Note: the PDK is modified. The flow below ran on ASAP7 with modified .lib files, in which the cells' delays, pin capacitances and power were randomly rescaled. The results are therefore not those of the original ASAP7. The other PDK files (.lef, .gds, wire RC) are unchanged.

$ cat src/rtl/ifetch_unit_pkg.sv
// Shared definitions for the instruction fetch / next-PC stage: FSM state encoding,
// reset defaults and the control bundle handed to the next-PC selector.
package ifetch_unit_pkg;

  typedef enum logic [1:0] {
    ST_FETCH = 2'd0,
    ST_EXEC  = 2'd1,
    ST_HALT  = 2'd2
  } fetch_state_e;

  localparam logic [31:0] RESET_PC_DEFAULT    = 32'h0000_0000;
  localparam logic [5:0]  HALT_OPCODE_DEFAULT = 6'h11;

  // Branch/jump decode plus the datapath flags that qualify the branches.
  typedef struct packed {
    logic jump_reg;
    logic jump;
    logic branch_z;
    logic branch_nz;
    logic z_flag;
    logic nz_flag;
  } pc_ctrl_t;

  function automatic logic [31:0] sext26(input logic [25:0] offset);
    return {{6{offset[25]}}, offset};
  endfunction

endpackage

$ cat src/rtl/ifetch_unit_next_pc_sel.sv
// Next-PC selection: sequential, jump, register and branch targets resolved by
// fixed priority, result forced word-aligned.
module ifetch_unit_next_pc_sel
  import ifetch_unit_pkg::*;
(
  input  logic [31:0] pc_plus4,
  input  logic [25:0] jump_offset,
  input  logic [31:0] reg_target,
  input  logic [31:0] branch_offset,
  input  pc_ctrl_t    ctrl,
  output logic [31:0] next_pc
);

  logic [31:0] jump_target;
  logic [31:0] branch_target;
  logic        branch_taken;
  logic [31:0] target;

  // All adds are modulo 2^32; the carry-out simply falls off.
  assign jump_target   = pc_plus4 + sext26(jump_offset);
  assign branch_target = pc_plus4 + branch_offset;
  assign branch_taken  = (ctrl.branch_z && ctrl.z_flag) || (ctrl.branch_nz && ctrl.nz_flag);

  // NOTE: default assigned first so every path drives target and no latch is inferred.
  always_comb begin
    target = pc_plus4;
    if (ctrl.jump_reg)  target = reg_target;
    else if (ctrl.jump) target = jump_target;
    else if (branch_taken) target = branch_target;
  end

  // Misaligned targets are silently truncated to a word boundary.
  assign next_pc = target & ~32'h0000_0003;

endmodule

$ cat src/rtl/ifetch_unit.sv
// Instruction fetch stage: PC/instruction registers, FETCH/EXEC/HALT sequencing and the
// instruction-memory request/ready handshake.
module ifetch_unit
  import ifetch_unit_pkg::*;
#(
  parameter logic [31:0] RESET_PC    = RESET_PC_DEFAULT,
  parameter logic [5:0]  HALT_OPCODE = HALT_OPCODE_DEFAULT
) (
  input  logic        clk,
  input  logic        reset,
  output logic [31:0] imemAddr,
  output logic        imemReq,
  input  logic [31:0] imemRdata,
  input  logic        imemReady,
  input  logic        branchZ,
  input  logic        branchNZ,
  input  logic        jump,
  input  logic        jumpReg,
  input  logic        zFlag,
  input  logic        nzFlag,
  input  logic [31:0] extendedImm,
  input  logic [31:0] registerS1,
  output logic [31:0] instr,
  output logic        instrValid,
  output logic [31:0] pcPlus4,
  output logic        endProgram
);

  fetch_state_e state, state_next;
  logic [31:0]  pc;
  logic [31:0]  next_pc;
  logic         accept;
  pc_ctrl_t     ctrl;

  assign accept  = (state == ST_FETCH) && imemReady;
  assign pcPlus4 = pc + 32'd4;
  assign imemAddr = pc;

  assign ctrl = '{jump_reg:  jumpReg,
                  jump:      jump,
                  branch_z:  branchZ,
                  branch_nz: branchNZ,
                  z_flag:    zFlag,
                  nz_flag:   nzFlag};

  ifetch_unit_next_pc_sel u_next_pc_sel (
    .pc_plus4      (pcPlus4),
    .jump_offset   (instr[25:0]),
    .reg_target    (registerS1),
    .branch_offset (extendedImm),
    .ctrl          (ctrl),
    .next_pc       (next_pc)
  );

  // NOTE: sequential state uses non-blocking assignments so every register samples pre-edge values.
  always_ff @(posedge clk or negedge reset) begin
    if (!reset) state <= ST_FETCH;
    else        state <= state_next;
  end

  always_comb begin
    state_next = state;
    imemReq    = 1'b0;
    instrValid = 1'b0;
    endProgram = 1'b0;
    case (state)
      ST_FETCH: begin
        // Gated by reset so an outstanding request vanishes the moment reset asserts.
        imemReq = reset;
        if (imemReady)
          state_next = (imemRdata[31:26] == HALT_OPCODE) ? ST_HALT : ST_EXEC;
      end
      ST_EXEC: begin
        instrValid = 1'b1;
        state_next = ST_FETCH;
      end
      ST_HALT: begin
        endProgram = 1'b1;
      end
      default: state_next = ST_FETCH;
    endcase
  end

  always_ff @(posedge clk or negedge reset) begin
    if (!reset) begin
      pc    <= RESET_PC;
      instr <= '0;
    end else begin
      if (accept)            instr <= imemRdata;
      if (state == ST_EXEC)  pc    <= next_pc;
    end
  end

endmodule

$ cat config.mk
export PLATFORM = asap7
export DESIGN_NAME = ifetch_unit
export DESIGN_NICKNAME = d
export VERILOG_FILES = /design/src/rtl/ifetch_unit_pkg.sv /design/src/rtl/ifetch_unit_next_pc_sel.sv /design/src/rtl/ifetch_unit.sv
export SDC_FILE = /design/constraint.sdc
export NUM_CORES = 1
export LEC_CHECK = 0
export BC_NLDM_LIB_FILES = /design/modified/asap7sc7p5t_AO_RVT_FF_nldm_211120.lib /design/modified/asap7sc7p5t_INVBUF_RVT_FF_nldm_220122.lib /design/modified/asap7sc7p5t_OA_RVT_FF_nldm_211120.lib /design/modified/asap7sc7p5t_SIMPLE_RVT_FF_nldm_211120.lib /design/modified/asap7sc7p5t_SEQ_RVT_FF_nldm_220123.lib
export BUFFER_PORTS_ARGS = -buffer_cell BUFx2_ASAP7_75t_R
export CAP_MARGIN = 5
export CORE_MARGIN = 1.2
export CORE_UTILIZATION = 42
export CORNER = BC
export DETAILED_ROUTE_END_ITERATION = 6
export PLACE_DENSITY = 0.69
export SLEW_MARGIN = 20
export SYNTH_ARGS = -nofsm -noshare
export SYNTH_HDL_FRONTEND = slang
export SYNTH_HIERARCHICAL = 1
export SYNTH_MINIMUM_KEEP_SIZE = 0
export SYNTH_SLANG_ARGS = --single-unit
export TNS_END_PERCENT = 100
$ cat constraint.sdc
# times in ps, capacitances in fF
create_clock -name clk -period 690 [get_ports clk]
set_input_delay 69 -clock clk [delete_from_list [all_inputs] [get_ports clk]]
set_output_delay 69 -clock clk [all_outputs]
set_load 2 [all_outputs]
$ cat asap7_excerpts/config.mk
# Excerpt of asap7/config.mk
# A value set with ?= is a default, which the design's own settings replace.
export DONT_USE_CELLS          = *x1p*_ASAP7* *xp*_ASAP7*
export DONT_USE_CELLS          += SDF* ICG*
export MIN_ROUTING_LAYER       ?= M2
export MIN_CLK_ROUTING_LAYER   ?= M4
export MAX_ROUTING_LAYER       ?= M7
$ cat asap7_excerpts/tech.lef
# Excerpt of asap7/lef/asap7_tech_1x_201209.lef
LAYER M2
  TYPE ROUTING ;
  DIRECTION HORIZONTAL ;
  WIDTH 0.018 ;
  PITCH 0.045 0.036 ;
END M2
LAYER M3
  TYPE ROUTING ;
  DIRECTION VERTICAL ;
  PITCH 0.036 ;
  WIDTH 0.018 ;
END M3
LAYER M4
  TYPE ROUTING ;
  DIRECTION HORIZONTAL ;
  PITCH 0.048 ;
  WIDTH 0.024 ;
END M4
LAYER M5
  TYPE ROUTING ;
  DIRECTION VERTICAL ;
  PITCH 0.048 ;
  WIDTH 0.024 ;
END M5
LAYER M6
  TYPE ROUTING ;
  DIRECTION HORIZONTAL ;
  PITCH 0.064 ;
  WIDTH 0.032 ;
END M6
LAYER M7
  TYPE ROUTING ;
  DIRECTION VERTICAL ;
  PITCH 0.064 ;
  WIDTH 0.032 ;
  TYPE ROUTING ;
  DIRECTION VERTICAL ;
END M7
# Excerpt of asap7/lef/asap7sc7p5t_28_R_1x_220121a.lef
SITE asap7sc7p5t
  CLASS CORE ;
  SIZE 0.054 BY 0.270 ;
END asap7sc7p5t
$ cat asap7_excerpts/setRC.tcl
# Excerpt of asap7/setRC.tcl
# kohm/um and fF/um, for estimates until the routed wires are extracted.
set_layer_rc -layer M2 -resistance 4.62311E-02 -capacitance 1.84542E-01
set_layer_rc -layer M3 -resistance 3.63251E-02 -capacitance 1.53955E-01
set_layer_rc -layer M4 -resistance 2.03083E-02 -capacitance 1.89434E-01
set_layer_rc -layer M5 -resistance 1.93005E-02 -capacitance 1.71593E-01
set_layer_rc -layer M6 -resistance 1.18619E-02 -capacitance 1.76146E-01
set_layer_rc -layer M7 -resistance 1.25311E-02 -capacitance 1.47030E-01
set_wire_rc -signal -resistance 3.23151E-02 -capacitance 1.73323E-01
set_wire_rc -clock -resistance 5.13971E-02 -capacitance 1.44549E-01
$ cat asap7_excerpts/modified/cells.lib
/* modified .lib (not the original values) */
/* An excerpt, not the whole library; the values are the modified ones that the flow read. Cells:
   for some kinds of gate, the type with the most total area after synthesis of run 1. Some cells of
   the worst setup path after layout of run 1 are included. Some of that path's arcs have their
   delay table, with only the index points near the path's slews and loads. Where several tables fit
   an arc's edges, the slowest sets its delay; tables that set no delay on this path are left out.
   The other tables are samples, cut to their first index points. All files have the units and
   conditions of the first. Everything else is left out. */
/* /design/modified/asap7sc7p5t_AO_RVT_FF_nldm_211120.lib (modified) */
library (asap7sc7p5t_AO_RVT_FF_nldm_211120) {
  delay_model : table_lookup;
  capacitive_load_unit (1,ff);
  leakage_power_unit : "1pW";
  time_unit : "1ps";
  voltage_unit : "1V";
  input_threshold_pct_fall : 50;
  input_threshold_pct_rise : 50;
  nom_voltage : 0.77;
  output_threshold_pct_fall : 50;
  output_threshold_pct_rise : 50;
  slew_lower_threshold_pct_fall : 10;
  slew_lower_threshold_pct_rise : 10;
  slew_upper_threshold_pct_fall : 90;
  slew_upper_threshold_pct_rise : 90;
  lu_table_template (delay_template_7x7_x1) {
    variable_1 : input_net_transition;
    variable_2 : total_output_net_capacitance;
  }
  power_lut_template (power_template_7x7_x1) {
    variable_1 : input_transition_time;
    variable_2 : total_output_net_capacitance;
  }
  cell (AO21x1_ASAP7_75t_R) {
    area : 0.08748;
    leakage_power () {
      value : 63.9718;
    }
    pin (Y) {
      direction : output;
      function : "(A1 * A2) + (B)";
      internal_power () {
        related_pin : "B";
        when : "(!A1 * !A2)";
        rise_power (power_template_7x7_x1) {
          index_1 ("5, 10");
          index_2 ("0.72, 1.44, 2.88");
          values ( \
            "0.1283, 0.134336, 0.13957", \
            "0.122139, 0.127106, 0.132524" \
          );
        }
      }
    }
    pin (A1) {
      direction : input;
      capacitance : 0.837011;
    }
    pin (A2) {
      direction : input;
      capacitance : 0.856134;
    }
    pin (B) {
      direction : input;
      capacitance : 0.856525;
    }
  }
  cell (AOI211x1_ASAP7_75t_R) {
    area : 0.17496;
    pin (Y) {
      direction : output;
      function : "(!A1 * !B * !C) + (!A2 * !B * !C)";
      timing () {
        related_pin : "B";
        timing_sense : negative_unate;
        timing_type : combinational;
        when : "(!A1 * A2 * !C)";
        cell_fall (delay_template_7x7_x1) {
          index_1 ("10, 20, 40");
          index_2 ("1.44, 2.88, 5.76");
          values ( \
            "7.19846, 9.69447, 14.6252", \
            "9.2237, 12.0475, 16.9878", \
            "12.0064, 15.7047, 21.5464" \
          );
        }
      }
    }
    pin (A1) {
      direction : input;
      capacitance : 1.23629;
    }
    pin (A2) {
      direction : input;
      capacitance : 1.34595;
    }
    pin (B) {
      direction : input;
      capacitance : 1.31635;
    }
    pin (C) {
      direction : input;
      capacitance : 1.43057;
    }
  }
}
/* /design/modified/asap7sc7p5t_INVBUF_RVT_FF_nldm_220122.lib (modified) */
library (asap7sc7p5t_INVBUF_RVT_FF_nldm_211120) {
  lu_table_template (delay_template_7x7_x1) {
    variable_1 : input_net_transition;
    variable_2 : total_output_net_capacitance;
  }
  cell (BUFx2_ASAP7_75t_R) {
    area : 0.0729;
    leakage_power () {
      value : 95.6765;
    }
    pin (Y) {
      direction : output;
      function : "A";
      timing () {
        related_pin : "A";
        timing_sense : positive_unate;
        timing_type : combinational;
        cell_rise (delay_template_7x7_x1) {
          index_1 ("5, 10");
          index_2 ("1.44, 2.88");
          values ( \
            "7.95646, 9.3904", \
            "8.9125, 10.3428" \
          );
        }
      }
    }
    pin (A) {
      direction : input;
      capacitance : 0.502027;
    }
  }
  cell (INVx1_ASAP7_75t_R) {
    area : 0.04374;
    leakage_power () {
      value : 29.6807;
    }
    pin (Y) {
      direction : output;
      function : "!A";
      timing () {
        related_pin : "A";
        timing_sense : negative_unate;
        timing_type : combinational;
        cell_rise (delay_template_7x7_x1) {
          index_1 ("5, 10, 20");
          index_2 ("0.72, 1.44, 2.88");
          values ( \
            "4.06697, 5.61338, 8.64149", \
            "5.22433, 6.9302, 9.94468", \
            "6.86221, 9.12813, 12.6987" \
          );
        }
      }
    }
    pin (A) {
      direction : input;
      capacitance : 0.799948;
    }
  }
}
/* /design/modified/asap7sc7p5t_OA_RVT_FF_nldm_211120.lib (modified) */
library (asap7sc7p5t_OA_RVT_FF_nldm_211120) {
  lu_table_template (delay_template_7x7_x1) {
    variable_1 : input_net_transition;
    variable_2 : total_output_net_capacitance;
  }
  cell (OA21x2_ASAP7_75t_R) {
    area : 0.10206;
    leakage_power () {
      value : 101.818;
    }
    pin (Y) {
      direction : output;
      function : "(A1 * B) + (A2 * B)";
      timing () {
        related_pin : "A1";
        timing_sense : positive_unate;
        timing_type : combinational;
        cell_rise (delay_template_7x7_x1) {
          index_1 ("5, 10, 20");
          index_2 ("1.44, 2.88");
          values ( \
            "8.52125, 9.89998", \
            "9.31748, 10.6965", \
            "10.8441, 12.2089" \
          );
        }
      }
    }
    pin (A1) {
      direction : input;
      capacitance : 0.593623;
    }
    pin (A2) {
      direction : input;
      capacitance : 0.62255;
    }
    pin (B) {
      direction : input;
      capacitance : 0.610868;
    }
  }
}
/* /design/modified/asap7sc7p5t_SIMPLE_RVT_FF_nldm_211120.lib (modified) */
library (asap7sc7p5t_SIMPLE_RVT_FF_nldm_250407) {
  lu_table_template (delay_template_7x7) {
    variable_1 : input_net_transition;
    variable_2 : total_output_net_capacitance;
  }
  power_lut_template (power_template_7x7) {
    variable_1 : input_transition_time;
    variable_2 : total_output_net_capacitance;
  }
  cell (AND2x2_ASAP7_75t_R) {
    area : 0.08748;
    cell_leakage_power : 65.8004;
    leakage_power () {
      value : 65.8004;
    }
    pin (Y) {
      direction : output;
      function : "(A * B)";
    }
    pin (A) {
      direction : input;
      capacitance : 0.706909;
    }
    pin (B) {
      direction : input;
      capacitance : 0.721264;
    }
  }
  cell (AND3x1_ASAP7_75t_R) {
    area : 0.08748;
    pin (Y) {
      direction : output;
      function : "(A * B * C)";
      timing () {
        related_pin : "C";
        timing_sense : positive_unate;
        timing_type : combinational;
        cell_rise (delay_template_7x7) {
          index_1 ("5, 10, 20");
          index_2 ("2.88, 5.76");
          values ( \
            "17.9017, 23.8211", \
            "18.3956, 24.3094", \
            "19.2979, 25.2226" \
          );
        }
      }
    }
    pin (A) {
      direction : input;
      capacitance : 0.816653;
    }
    pin (B) {
      direction : input;
      capacitance : 0.765559;
    }
    pin (C) {
      direction : input;
      capacitance : 0.806771;
    }
  }
  cell (MAJx2_ASAP7_75t_R) {
    area : 0.13122;
    cell_leakage_power : 176.069;
    leakage_power () {
      value : 176.069;
    }
    pin (Y) {
      direction : output;
      function : "(A * B) + (A * C) + (B * C)";
      timing () {
        related_pin : "A";
        timing_sense : positive_unate;
        timing_type : combinational;
        cell_rise (delay_template_7x7) {
          index_1 ("5, 10, 20");
          index_2 ("1.44, 2.88");
          values ( \
            "9.37765, 10.8285", \
            "10.1927, 11.6413", \
            "11.8049, 13.2492" \
          );
        }
      }
    }
    pin (A) {
      direction : input;
      capacitance : 0.633685;
    }
    pin (B) {
      direction : input;
      capacitance : 1.20067;
    }
    pin (C) {
      direction : input;
      capacitance : 1.03398;
    }
  }
  cell (NAND2x1_ASAP7_75t_R) {
    area : 0.08748;
    cell_leakage_power : 52.5764;
    leakage_power () {
      value : 52.5764;
    }
    pin (Y) {
      direction : output;
      function : "(!A) + (!B)";
      timing () {
        related_pin : "A";
        timing_sense : negative_unate;
        timing_type : combinational;
        cell_rise (delay_template_7x7) {
          index_1 ("5, 10, 20");
          index_2 ("0.72, 1.44");
          values ( \
            "6.51415, 8.19605", \
            "7.89094, 9.58289", \
            "10.3272, 12.3404" \
          );
        }
      }
    }
    pin (A) {
      direction : input;
      capacitance : 1.12214;
    }
    pin (B) {
      direction : input;
      capacitance : 1.12377;
    }
  }
  cell (NOR2x1_ASAP7_75t_R) {
    area : 0.08748;
    cell_leakage_power : 32.111;
    leakage_power () {
      value : 32.111;
    }
    pin (Y) {
      direction : output;
      function : "(!A * !B)";
      timing () {
        related_pin : "A";
        timing_sense : negative_unate;
        timing_type : combinational;
        cell_rise (delay_template_7x7) {
          index_1 ("5, 10, 20");
          index_2 ("0.72, 1.44");
          values ( \
            "6.0407, 7.72253", \
            "7.12574, 8.86125", \
            "8.52362, 10.5928" \
          );
        }
      }
    }
    pin (A) {
      direction : input;
      capacitance : 1.3618;
    }
    pin (B) {
      direction : input;
      capacitance : 1.38024;
    }
  }
  cell (OR2x2_ASAP7_75t_R) {
    area : 0.08748;
    cell_leakage_power : 69.4194;
    leakage_power () {
      value : 69.4194;
    }
    pin (Y) {
      direction : output;
      function : "(A) + (B)";
    }
    pin (A) {
      direction : input;
      capacitance : 0.717649;
    }
    pin (B) {
      direction : input;
      capacitance : 0.715053;
    }
  }
  cell (OR4x1_ASAP7_75t_R) {
    area : 0.10206;
    pin (Y) {
      direction : output;
      function : "(A) + (B) + (C) + (D)";
      timing () {
        related_pin : "A";
        timing_sense : positive_unate;
        timing_type : combinational;
        cell_fall (delay_template_7x7) {
          index_1 ("80, 160");
          index_2 ("1.44, 2.88, 5.76");
          values ( \
            "20.7049, 23.1343, 27.2793", \
            "26.5611, 29.0565, 33.2139" \
          );
        }
      }
    }
    pin (A) {
      direction : input;
      capacitance : 0.821163;
    }
    pin (B) {
      direction : input;
      capacitance : 0.767056;
    }
    pin (C) {
      direction : input;
      capacitance : 0.765418;
    }
    pin (D) {
      direction : input;
      capacitance : 0.788054;
    }
  }
  cell (TIEHIx1_ASAP7_75t_R) {
    area : 0.04374;
    cell_leakage_power : 0.700525;
    leakage_power () {
      value : 0.700525;
    }
    pin (H) {
      direction : output;
      function : "1";
    }
  }
  cell (XNOR2x1_ASAP7_75t_R) {
    area : 0.17496;
    pin (Y) {
      direction : output;
      function : "(A * B) + (!A * !B)";
      timing () {
        related_pin : "B";
        timing_sense : positive_unate;
        timing_type : combinational;
        when : "A";
        cell_fall (delay_template_7x7) {
          index_1 ("20, 40, 80");
          index_2 ("1.44, 2.88, 5.76, 11.52");
          values ( \
            "11.3145, 13.1818, 16.7043, 23.5559", \
            "13.8563, 15.7437, 19.2863, 26.1435", \
            "17.3933, 19.3241, 22.8629, 29.733" \
          );
        }
      }
    }
    pin (A) {
      direction : input;
      capacitance : 1.96703;
    }
    pin (B) {
      direction : input;
      capacitance : 1.98811;
    }
  }
  cell (XOR2x2_ASAP7_75t_R) {
    area : 0.16038;
    cell_leakage_power : 127.753;
    leakage_power () {
      value : 127.753;
    }
    pin (Y) {
      direction : output;
      function : "(A * !B) + (!A * B)";
      internal_power () {
        related_pin : "B";
        rise_power (power_template_7x7) {
          index_1 ("5, 10, 20");
          index_2 ("1.44, 2.88");
          values ( \
            "1.86403, 1.8835", \
            "1.84638, 1.86979", \
            "1.83639, 1.85834" \
          );
        }
      }
    }
    pin (A) {
      direction : input;
      capacitance : 1.16512;
    }
    pin (B) {
      direction : input;
      capacitance : 1.26564;
    }
  }
}
/* /design/modified/asap7sc7p5t_SEQ_RVT_FF_nldm_220123.lib (modified) */
library (asap7sc7p5t_SEQ_RVT_FF_nldm_220123) {
  lu_table_template (delay_template_7x7) {
    variable_1 : input_net_transition;
    variable_2 : total_output_net_capacitance;
  }
  power_lut_template (passive_power_template_7x1) {
    variable_1 : input_transition_time;
  }
  cell (DFFASRHQNx1_ASAP7_75t_R) {
    area : 0.37908;
    leakage_power () {
      value : 266.939;
    }
    pin (QN) {
      direction : output;
      function : "IQN";
      timing () {
        related_pin : "CLK";
        timing_sense : non_unate;
        timing_type : rising_edge;
        cell_fall (delay_template_7x7) {
          index_1 ("5, 10, 20");
          index_2 ("11.52, 23.04, 46.08");
          values ( \
            "60.4176, 83.7131, 128.733", \
            "61.7065, 84.982, 129.985", \
            "64.0605, 87.3314, 132.307" \
          );
        }
      }
    }
    pin (CLK) {
      direction : input;
      capacitance : 0.669192;
      internal_power () {
        when : "(!D * !RESETN * !SETN * !QN)";
        rise_power (passive_power_template_7x1) {
          index_1 ("5, 10");
          values ( \
            "0.431505, 0.425261" \
          );
        }
      }
    }
    pin (D) {
      direction : input;
      capacitance : 0.829161;
    }
    pin (RESETN) {
      direction : input;
      capacitance : 1.06787;
    }
    pin (SETN) {
      direction : input;
      capacitance : 1.54873;
    }
    ff (IQN,IQNN) {
      clear : "!SETN";
      clocked_on : "CLK";
      next_state : "!D";
      preset : "!RESETN";
    }
  }
}
# results with the modified .lib
# Yosys cells after proc, flatten, opt, wreduce, memory -nomap -nowiden
# Index checks and enable logic that the tools add are counted.
# op_classes
mux	9
bitwise	1
n_addsub	3
n_reduce_logical	6
n_eq_ne	4
# ops
cell	n
$mux W32	3
$add A32 B32 Y32	2
$add A32 B3 Y32 const B	1
$eq A6 B5 Y1 const B	1
$mux W2	2
$pmux W2 S2	1
$logic_and A1 B1 Y1	3
$mux W1	3
$eq A2 B1 Y1 const B	1
$eq A2 B2 Y1 const B	1
$logic_not A2 Y1	1
$ne A2 B2 Y1 const B	1
$reduce_and A2 Y1	1
$logic_or A1 B1 Y1	1
$not A1 Y1	1
# word_totals
word_cells	26
in_bits	105
ff_bits	64
out_inout_bits	99

# Logic depth before layout (Yosys ltp)
# Gate-level depths: netlist of run 1.
# logic_depth
word_depth	5
ltp_mapped	18
ltp_nobuf	14

# Modules after synthesis
# The synthesis of run 1 kept the hierarchy.
# modules_own_cells
mod	seq_area_each_um2	area_each_um2	cells_per_inst	n_inst
ifetch_unit_next_pc_sel	0.000	93.035	845	1
ifetch_unit	25.019	51.336	375	1

# Least setup slack after synthesis of run 1
# No wires, ideal clock.
# synth_timing
path_type	register -> register
start	reg pc[2], in the netlist imemAddr[2]
end	reg pc[30], in the netlist imemAddr[30]
t_required_ps	677.7
t_arrival_ps	264.6
path_stages_with_launch	18
slack_ps	413.1
setup_time_ps	12.3
period_less_slack_ps	276.9
path_cell_list	DFFASRHQNx1 -> BUFx2 -> OR4x1 -> OR3x2 -> BUFx12f -> OR4x1 -> XNOR2x1 -> BUFx2 -> XOR2x2 -> AND2x2 -> AO21x1 -> AO21x1 -> AO21x1 -> AO21x1 -> OAI21x1 -> AND4x1 -> AO32x2 -> AO21x1
# synth_via
elab_chain_cells	5
elab_cells_between_ends	6
# synth_rtl
item	line	rtl
start, declared	ifetch_unit.sv:30	logic [31:0] pc;
start signal, assigned	ifetch_unit.sv:90	if (state == ST_EXEC) pc <= next_pc;
$add A32 B3 Y32 (*)	ifetch_unit.sv:36	assign pcPlus4 = pc + 32'd4;
named net pcPlus4[21]	ifetch_unit.sv:25	output logic [31:0] pcPlus4,
$add A32 B32 Y32	ifetch_unit_next_pc_sel.sv:21	assign branch_target = pc_plus4 + branch_offset;
$mux W32	ifetch_unit_next_pc_sel.sv:29	else if (branch_taken) target = branch_target;
$mux W32 (*)	ifetch_unit_next_pc_sel.sv:28	else if (ctrl.jump) target = jump_target;
$mux W32 (*)	ifetch_unit_next_pc_sel.sv:27	if (ctrl.jump_reg) target = reg_target;
named net next_pc[30]	ifetch_unit.sv:31	logic [31:0] next_pc;
# Mark *: on every way through the listed nets, which the timed path passes. The rest lies on a longest branch.
# A chain may end at the register's enable or synchronous reset.

# Final worst setup path of run 1
# layout_timing
start	reg pc[2], in the netlist imemAddr[2]
end	reg pc[27], in the netlist imemAddr[27]
# layout_via
elab_chain_cells	5
elab_cells_between_ends	6
# layout_rtl
item	line
$add A32 B3 Y32 (*)	ifetch_unit.sv:36
$add A32 B32 Y32	ifetch_unit_next_pc_sel.sv:21
$mux W32	ifetch_unit_next_pc_sel.sv:29
$mux W32 (*)	ifetch_unit_next_pc_sel.sv:28
$mux W32 (*)	ifetch_unit_next_pc_sel.sv:27
named net next_pc[27]	ifetch_unit.sv:31
# Marked as above.

# Cells and area after synthesis of run 1, for the excerpt's cell types
# synth_cells_by_type
cell_type	n	area_um2
DFFASRHQNx1	66	25.019
AO21x1	185	16.184
XOR2x2	94	15.076
AND2x2	114	9.973
NOR2x1	80	6.998
BUFx2	88	6.415
MAJx2	38	4.986
AND3x1	49	4.287
INVx1	92	4.024
OR2x2	35	3.062
NAND2x1	29	2.537
OA21x2	23	2.347
OR4x1	17	1.735
XNOR2x1	4	0.700
AOI211x1	3	0.525
TIEHIx1	1	0.044
types not in the excerpt (38)	302	40.460
total	1220	144.371

# Worst setup path after layout of run 1, arc by arc
# Loads are pin plus wire capacitance. Wire resistance can move a delay away from a plain table lookup.
# layout_launch
path_type	register -> register
launch_clk_at_ps	31.1
# layout_arcs
cell_type	pins	edge_in_out	wire_delay_in_ps	in_slew_ps	load_fF	arc_delay_ps
DFFASRHQNx1	CLK -> QN	rise -> fall	0.0	16.4	19.99	76.3
OR4x1	A -> Y	fall -> fall	3.2	99.8	4.17	26.0
OR3x2	B -> Y	fall -> fall	1.0	15.8	16.49	21.6
OR3x4	C -> Y	fall -> fall	6.0	32.6	2.38	19.5
AOI21x1	A2 -> Y	fall -> rise	0.2	6.8	12.88	25.6
XOR2x2	A -> Y	rise -> rise	6.1	64.7	2.38	21.5
AND2x2	B -> Y	rise -> rise	0.2	7.6	1.62	11.5
AND3x1	C -> Y	rise -> rise	0.1	6.6	3.57	19.3
AND2x2	A -> Y	rise -> rise	0.3	19.2	0.88	12.0
AND4x1	B -> Y	rise -> rise	0.1	5.1	1.43	17.1
AOI211x1	B -> Y	rise -> fall	0.1	10.9	2.15	8.5
XNOR2x1	B -> Y	fall -> fall	0.2	20.9	2.97	13.1
AO32x1	A2 -> Y	fall -> fall	0.7	12.0	0.86	16.3
AO221x1	C -> Y	fall -> fall	0.1	8.5	0.86	16.2
AO21x1	A1 -> Y	fall -> fall	0.0	8.4	0.95	11.6
# layout_capture
t_arrival_ps	365.9
t_required_ps	716.9
slack_ps	351.0

# results with the modified .lib
==> results.cfg, run 1 <==
[routing]
drcViolationCount = 0
dr.pass1.iters = 4
first_iter_violations = 231
num_vias = 11737
routed_wl_um = 3738
ant_nets = 0
vias_per_cell = 7.747
wl_per_cell_um = 2.467

[clocking]
cts_sinks = 66
clk_path_buf_depth = 2
cts.clk_slew.worst_paths_ps = 17
post-cts-setup-buffers = 0
cts_buffers = 9
cts_max_level = 3
clock_latency_ps = 32
cts.repair.resized = 0
cts-root-buf = BUFx4
cts_tree = built
cts_hold_buf = 0

[sta]
rsz0062_at_grt = no
timing.slew.headroom_pct = 29.82
setup_tns_ps = 0
holdWs_ps = 40.22
fin_ws_ps = 351.0
setup_viol = 0
slew_violations = 0
fin_crit_sh_pct = 49.13
min_period_ps = 339.0
hold_violations = 0
max_freq_ghz = 2.950
clock_skew_ps = 3.955
tightest_slew_ps = 224.6

[die]
chipHeight_um = 20.94
die_x_um = 20.94
io_pins = 204
initial_utilization_pct = 42.58
core_um2 = 339.1
fp.dieArea_um2 = 438.5
core.rowCount = 68

[worst_setup_path]
path_class = flip-flop to flip-flop
crit_fanout = 16
worst_setup_path_end_kind = flip-flop
required_ps = 717
cp-start-kind = flip-flop
arrival_ps = 366

[global_routing]
grt_pass1_vias = 10458
m3_usage_pct = 18.48
grt_usage_pct = 10.00
grtUsagem4_pct = 3.554
overflow = 0
gr-usage-m2_pct = 24.53
grt_max_degree = 67
grt_busiest_layer = M2
grt_pass1_wl_um = 5530

[place]
port_buffers = 201
dp_hpwl_um = 3109
place_ws_ps = 360.1
dp.cells = 1499
gp_congestion = 0.5729

[yosys]
ys_seq_area_share_pct = 17.33
synth_area_um2 = 144.4
async_reset_ff_share_pct = 100.0
avgSynthCellArea_um2 = 0.1183
synth_cell_types = 54
netlist_instances = 1220
synth_seq_cells = 66
ys.flop_type = DFFASRHQNx1
yosysWarnings = 33

[power]
p_leak_nw = 85.24
finalPower_mw = 1.621
peakVddDrop_mv = 2.328
power_density_mw_per_mm2 = 10290

[layout]
area_growth_pct = 9.109
final_nets = 1479
final_cell_count_no_fill = 1515
final_common_cell = BUFx2
drive_gt1_share_pct = 46.27
antennaDiodeCount = 0
final_cell_mix = BUFx2 (201), AO21x1 (185), AND2x2 (114)

[min_path]
min_path_type = input port to asynchronous set/reset pin

[flow_run]
maxCapViolations = 0

[run_status]
outcome = completed
-- area by class of cell --
cell class / count / area [um^2]
clock buffer: 10 / 1.152
fill: 1871 / 181.6
tap: 136 / 3.966
tie: 68 / 2.974
clock inverter: 6 / 0.8311
multi-input combinational: 934 / 104.7
inverter: 92 / 4.024
sequential: 66 / 25.02
timing repair buffer: 203 / 14.83
-- synth_stat cells (14+ instances only) --
master / instances / area (um^2)
NOR2x1: 80 / 6.998
OA211x2: 20 / 2.333
OA21x2: 23 / 2.347
AOI21x1: 15 / 1.750
AO31x2: 14 / 3.266
INVx1: 92 / 4.024
AND4x1: 20 / 2.041
OR2x2: 35 / 3.062
XOR2x2: 94 / 15.08
AND3x1: 49 / 4.287
BUFx2: 88 / 6.415
BUFx3: 24 / 2.100
XNOR2x2: 40 / 6.415
NAND2x1: 29 / 2.537
OR4x1: 17 / 1.735
OR3x1: 34 / 2.974
AO221x1: 20 / 2.916
AND2x2: 114 / 9.973
DFFASRHQNx1: 66 / 25.02
MAJx2: 38 / 4.986
OAI21x1: 15 / 1.750
AO21x1: 185 / 16.18
-- per-layer routing --
layer | vias to the layer above | wire length (um)
M7 | - | 0
M6 | 0 | 0
M5 | 0 | 130
M4 | 130 | 436
M3 | 762 | 1651
M2 | 6431 | 1518
M1 | 4414 | -
-- flip-flops by register name (all words and copies together), names as in the netlist --
name,count
imemAddr,32
state,2
instr,32
-- per-stage QoR --
stage	util [%]	instance area, um^2
2_1_floorplan	-	147.3
3_3_place_gp	45.87	155.5
3_5_place_dp	45.87	155.5
4_1_cts	46.46	157.5
5_1_grt	46.46	157.5
6_report	46.46	157.5
-- report_power, final --
part           switching (mW)  total [mW]  internal [mW]
Clock                  0.0797       0.126         0.0458
Sequential             0.0513       0.260          0.209
Combinational           0.572        1.24          0.664
-- logic make-up after synthesis --
kind of cell / count (synthesis) / synth area share (%)
AO/OA/AOI/OAI: 352 / 27.80
XOR/XNOR: 144 / 16.10
adder cells (fa/ha/maj): 38 / 3.454
buffers and inverters: 218 / 10.08
flip-flops: 66 / 17.33
other: 2 / 0.06059
AND/OR/NAND/NOR: 400 / 25.18
-- critical path: stages (launching register included) --
cell and delay (ps):
DFFASRHQNx1 76, OR4x1 26, OR3x2 22, OR3x4 19
AOI21x1 26, XOR2x2 21, AND2x2 12, AND3x1 19
AND2x2 12, AND4x1 17, AOI211x1 9, XNOR2x1 13
AO32x1 16, AO221x1 16, AO21x1 12
-- path summary, 6_finish.rpt --
kind | start | end | slack, ps | cells past startpoint
setup / recovery | imemAddr[2] | imemAddr[27] | 351 | 14
hold / removal | reset | imemAddr[4] | 40 | 1
setup reg to reg | imemAddr[2] | imemAddr[27] | 351 | 14
hold reg to reg | imemAddr[0] | imemAddr[0] | 45 | 2
max in group asynchronous | reset | imemAddr[0] | 567 | 2
min in group clk | imemRdata[3] | instr[3] | 44 | 2
No activity file was read; power rests on OpenSTA's default activity.
==> run 2, diff against run 1 <==
--- a/config.mk
+++ b/config.mk
@@ -12,7 +12,7 @@
 export CORE_UTILIZATION = 42
 export CORNER = BC
 export DETAILED_ROUTE_END_ITERATION = 6
-export PLACE_DENSITY = 0.69
+export PLACE_DENSITY = 0.72
 export SLEW_MARGIN = 20
 export SYNTH_ARGS = -nofsm -noshare
 export SYNTH_HDL_FRONTEND = slang
==> constraint.sdc (replaced) <==
# times in ps, capacitances in fF
create_clock -name clk -period 310 [get_ports clk]
set_input_delay 31 -clock clk [delete_from_list [all_inputs] [get_ports clk]]
set_output_delay 31 -clock clk [all_outputs]
set_load 2 [all_outputs]
# results with the modified .lib
==> run 2 against run 1 <==
Die area is the same; fmax increased by 17%; global-route usage up 0.35 points; sequential share of layout area is 0.32 points lower; register-to-register slack got worse by 330 ps; largest power group unchanged.
==> results.cfg, run 2 (synthesized netlist as in run 1, its figures left out) <==
[min_path]
min_path_type = input port to flip-flop

[routing]
drcViolationCount = 0
routed_wl_um = 3841
dr.pass1.iters = 4
ant_nets = 0
dr_wl_m4_um = 459
wl_per_cell_um = 2.484
first_iter_violations = 332
num_vias = 11796
vias_per_cell = 7.630
drt-m2-wl_um = 1517
dr_wl_m3_um = 1732

[sta]
hold_violations = 0
setup_tns_ps = 0
min_period_ps = 288.6
holdWs_ps = 4.833
rsz0062_at_grt = no
fin_crit_sh_pct = 93.10
max_freq_ghz = 3.465
fin_ws_ps = 21.38
clock_skew_ps = 2.927
setup_viol = 0
tightest_slew_ps = 117.1
timing.slew.headroom_pct = 63.41
slew_violations = 0

[clocking]
post-cts-setup-buffers = 0
cts_buffers = 9
clk_path_buf_depth = 2
cts_sinks = 66
cts_hold_buf = 0
cts.repair.resized = 0
cts_tree = built
cts-root-buf = BUFx4
cts.clk_slew.worst_paths_ps = 17
cts_max_level = 3
clock_latency_ps = 32

[place]
gp_congestion = 0.5768
place_ws_ps = 28.14
dp.cells = 1530
dp_hpwl_um = 3226
placed_area_um2 = 158.3
port_buffers = 201

[layout]
regArea_um2 = 25.02
final_nets = 1510
area_growth_pct = 11.34
fin_area_um2 = 160.7
final_cell_count_no_fill = 1546
final_common_cell = BUFx2
fin_util_pct = 47.41
drive_gt1_share_pct = 47.45
multiInputGateArea_um2 = 104.7
n_fill_cell = 1864
final_cell_mix = BUFx2 (201), AO21x1 (185), AND2x2 (114)
antennaDiodeCount = 0

[run_status]
outcome = completed

[global_routing]
grt_pass1_wl_um = 5714
grt_max_degree = 40
grt_usage_pct = 10.35
grt_pass1_vias = 10750
overflow = 0

[worst_setup_path]
crit_fanout = 15
path_class = flip-flop to flip-flop
cp-start-kind = flip-flop
arrival_ps = 308
required_ps = 330
worst_setup_path_end_kind = flip-flop

[die]
initial_utilization_pct = 42.58
fp.dieArea_um2 = 438.5
io_pins = 204
die_x_um = 20.94
core.rowCount = 68
chipHeight_um = 20.94
core_um2 = 339.1

[flow_run]
maxCapViolations = 0

[power]
peakVddDrop_mv = 5.354
power_density_mw_per_mm2 = 22790
p_leak_nw = 87.49
finalPower_mw = 3.663
-- run 2: cell count changes in the layout (fill, tap and decap cells not counted), sizes merged --
cell     delta
CKINVDC     +3
BUF        +30
INV         -2
-- run 2: where the power goes --
group	internal, mW	switching [mW]
clock	0.0905	0.188
combinational	1.51	1.33
sequential	0.464	0.0762
total	2.06	1.60
-- run 2: final timing paths --
kind | from | endpoint | slack, ps | cells after the start
max | imemAddr[4] | imemAddr[25] | 21 | 14
min | imemRdata[15] | instr[15] | 5 | 2
max reg2reg | imemAddr[4] | imemAddr[25] | 21 | 14
min reg2reg | instr[4] | instr[4] | 45 | 2
max in group asynchronous | reset | imemAddr[4] | 225 | 2
min in group asynchronous | reset | imemAddr[5] | 5 | 1
-- run 2: area by class of cell --
class                      instances  share of cell area (%)
clock inverter                     7                  0.9796
multi-input combinational        934                   65.15
timing repair buffer             234                   10.91
sequential                        66                   15.56
tap                              136                   2.467
tie                               68                   1.850
clock buffer                       9                  0.5714
inverter                          92                   2.503
-- run 2: critical path: stages, from the launching register on --
cell	delay (ps)
DFFASRHQNx1	45
OR4x1	20
OR3x2	22
OR3x4	19
AND2x2	18
XOR2x2	17
OA211x2	15
AO21x1	15
AO21x1	12
AO21x1	15
AO221x1	20
XOR2x1	8
AO32x1	15
AO211x2	14
AO21x1	10
-- run 2: layer usage --
layer | track usage, % | up-vias | share of wire, %
M7 | 0 | - | 0
M4 | 3.732 | 138 | 12
M6 | 0 | 0 | 0
M1 | - | 4477 | -
M2 | 24.66 | 6339 | 39
M5 | 2.358 | 0 | 3.4
M3 | 19.77 | 842 | 45
==> run 3, diff against run 2 <==
==> constraint.sdc (replaced) <==
# times in ps, capacitances in fF
create_clock -name clk -period 240 [get_ports clk]
set_input_delay 24 -clock clk [delete_from_list [all_inputs] [get_ports clk]]
set_output_delay 24 -clock clk [all_outputs]
set_load 2 [all_outputs]
# results with the modified .lib
==> run 3 against run 2 <==
The run now ends with setup timing unresolved; count of clock-buffer cells in the layout stayed put; fmax is 11% higher; clock power is 29% higher; die area stayed put; sequential power is 24% higher; core utilization is 9.6 points higher; final cell count is 22% higher; largest cell class unchanged; largest power group unchanged; highest routed layer unchanged.
==> results.cfg, run 3 (synthesized netlist as in run 1, its figures left out) <==
[run_status]
outcome = finished, violations left
violations = setup timing

[die]
io_pins = 204
core.rowCount = 68
chipHeight_um = 20.94
initial_utilization_pct = 42.58
fp.dieArea_um2 = 438.5
die_x_um = 20.94
core_um2 = 339.1

[place]
port_buffers = 201
placed_area_um2 = 183.9
dp_hpwl_um = 3613
place_ws_ps = -17.07
gp_congestion = 0.6115

[sta]
hold_violations = 0
setup_viol = 20
fin_crit_sh_pct = 108.4
timing.slew.headroom_pct = 71.04
min_period_ps = 260.2
tightest_slew_ps = 92.66
max_freq_ghz = 3.843
holdWs_ps = 0.07637
rsz0062_at_grt = yes
clock_skew_ps = 3.072
fin_ws_ps = -20.24
slew_violations = 0

[power]
peakVddDrop_mv = 7.650
power_density_mw_per_mm2 = 29210
p_leak_nw = 119.5

[worst_setup_path]
required_ps = 260
arrival_ps = 280
path_class = flip-flop to flip-flop
crit_fanout = 7
worst_setup_path_end_kind = flip-flop
cp-start-kind = flip-flop

[clocking]
clock_latency_ps = 32
cts_buffers = 9
cts_max_level = 3
cts_tree = built
clk_path_buf_depth = 2
cts_sinks = 66
cts-root-buf = BUFx4
cts.clk_slew.worst_paths_ps = 16

[routing]
routed_wl_um = 4298
first_iter_violations = 225
wl_per_cell_um = 2.285
dr.pass1.iters = 4
vias_per_cell = 7.127
ant_nets = 0
drcViolationCount = 0
num_vias = 13406

[global_routing]
grt_max_degree = 46
grt_pass1_wl_um = 6377
overflow = 0
grt_pass1_vias = 12290
grt_usage_pct = 11.55

[layout]
fin_area_um2 = 193.3
antennaDiodeCount = 0
area_growth_pct = 33.87
final_cell_mix = BUFx3 (305), BUFx2 (233), AO21x1 (180)
final_common_cell = BUFx3
fin_util_pct = 57.00
final_nets = 1845
drive_gt1_share_pct = 58.62

[min_path]
min_path_type = input port to asynchronous set/reset pin

[flow_run]
maxCapViolations = 0
[run 3: path summary, 6_finish.rpt]
path	start	endpoint	slack (ps)	cells past startpoint
setup / recovery	imemAddr[12]	imemAddr[26]	-20	17
hold / removal	reset	imemAddr[3]	0.08	2
setup reg to reg	imemAddr[12]	imemAddr[26]	-20	17
hold reg to reg	instr[14]	instr[14]	45	2
max in group asynchronous	reset	imemAddr[2]	203	2
min in group clk	imemRdata[16]	instr[16]	5	3
[run 3: power by group]
part / switching, mW / internal [mW]
Sequential: 0.0678 / 0.599
Clock: 0.243 / 0.117
Combinational: 1.99 / 2.63
[run 3: what timing repair did]
action	4_1_cts	5_1_grt
hold buffers	32	0
pin swaps	58	26
resized for setup	21	11
setup endpoints to repair	20	23
hold endpoints to repair	32	0
setup buffers	24	14
[run 3: area by class of cell]
cell class | count | area (um^2)
timing repair buffer | 569 | 48.16
tap | 136 | 3.966
fill | 1758 | 145.8
sequential | 66 | 25.02
inverter | 92 | 4.039
clock inverter | 7 | 1.196
multi-input combinational | 934 | 107.0
tie | 68 | 2.974
clock buffer | 9 | 0.9185
[run 3: worst max-delay path, stage by stage, from the launching register on]
cell and delay [ps]:
DFFASRHQNx1 37, OR5x1 19, OR3x2 17, BUFx3 10
BUFx4f 7, OAI21x1 5, AND2x4 12, XOR2x2 15
AND2x4 11, AO221x2 20, BUFx3 9, OA31x2 9
OA211x2 14, AOI211x1 12, XNOR2x2 16, NAND2x1 6
AO22x2 12, AO21x1 10
[run 3: stage by stage]
stage	setup TNS (ps)	power (mW)	cells
floorplan	-374.2	4.075	1286
global placement	-194.6	5.076	1795
detailed placement	-231.3	5.107	1795
CTS	-224.1	5.571	1867
global route	-366.8	5.796	1881
finish	-266.0	5.645	1881
[run 3: routing by layer]
metal	track usage (%)	vias up	wire length, um
M4	3.936	133	543
M3	22.75	954	1984
M6	0	0	0
M1	-	5149	-
M2	27.16	7170	1626
M7	0	-	0
M5	2.367	0	142
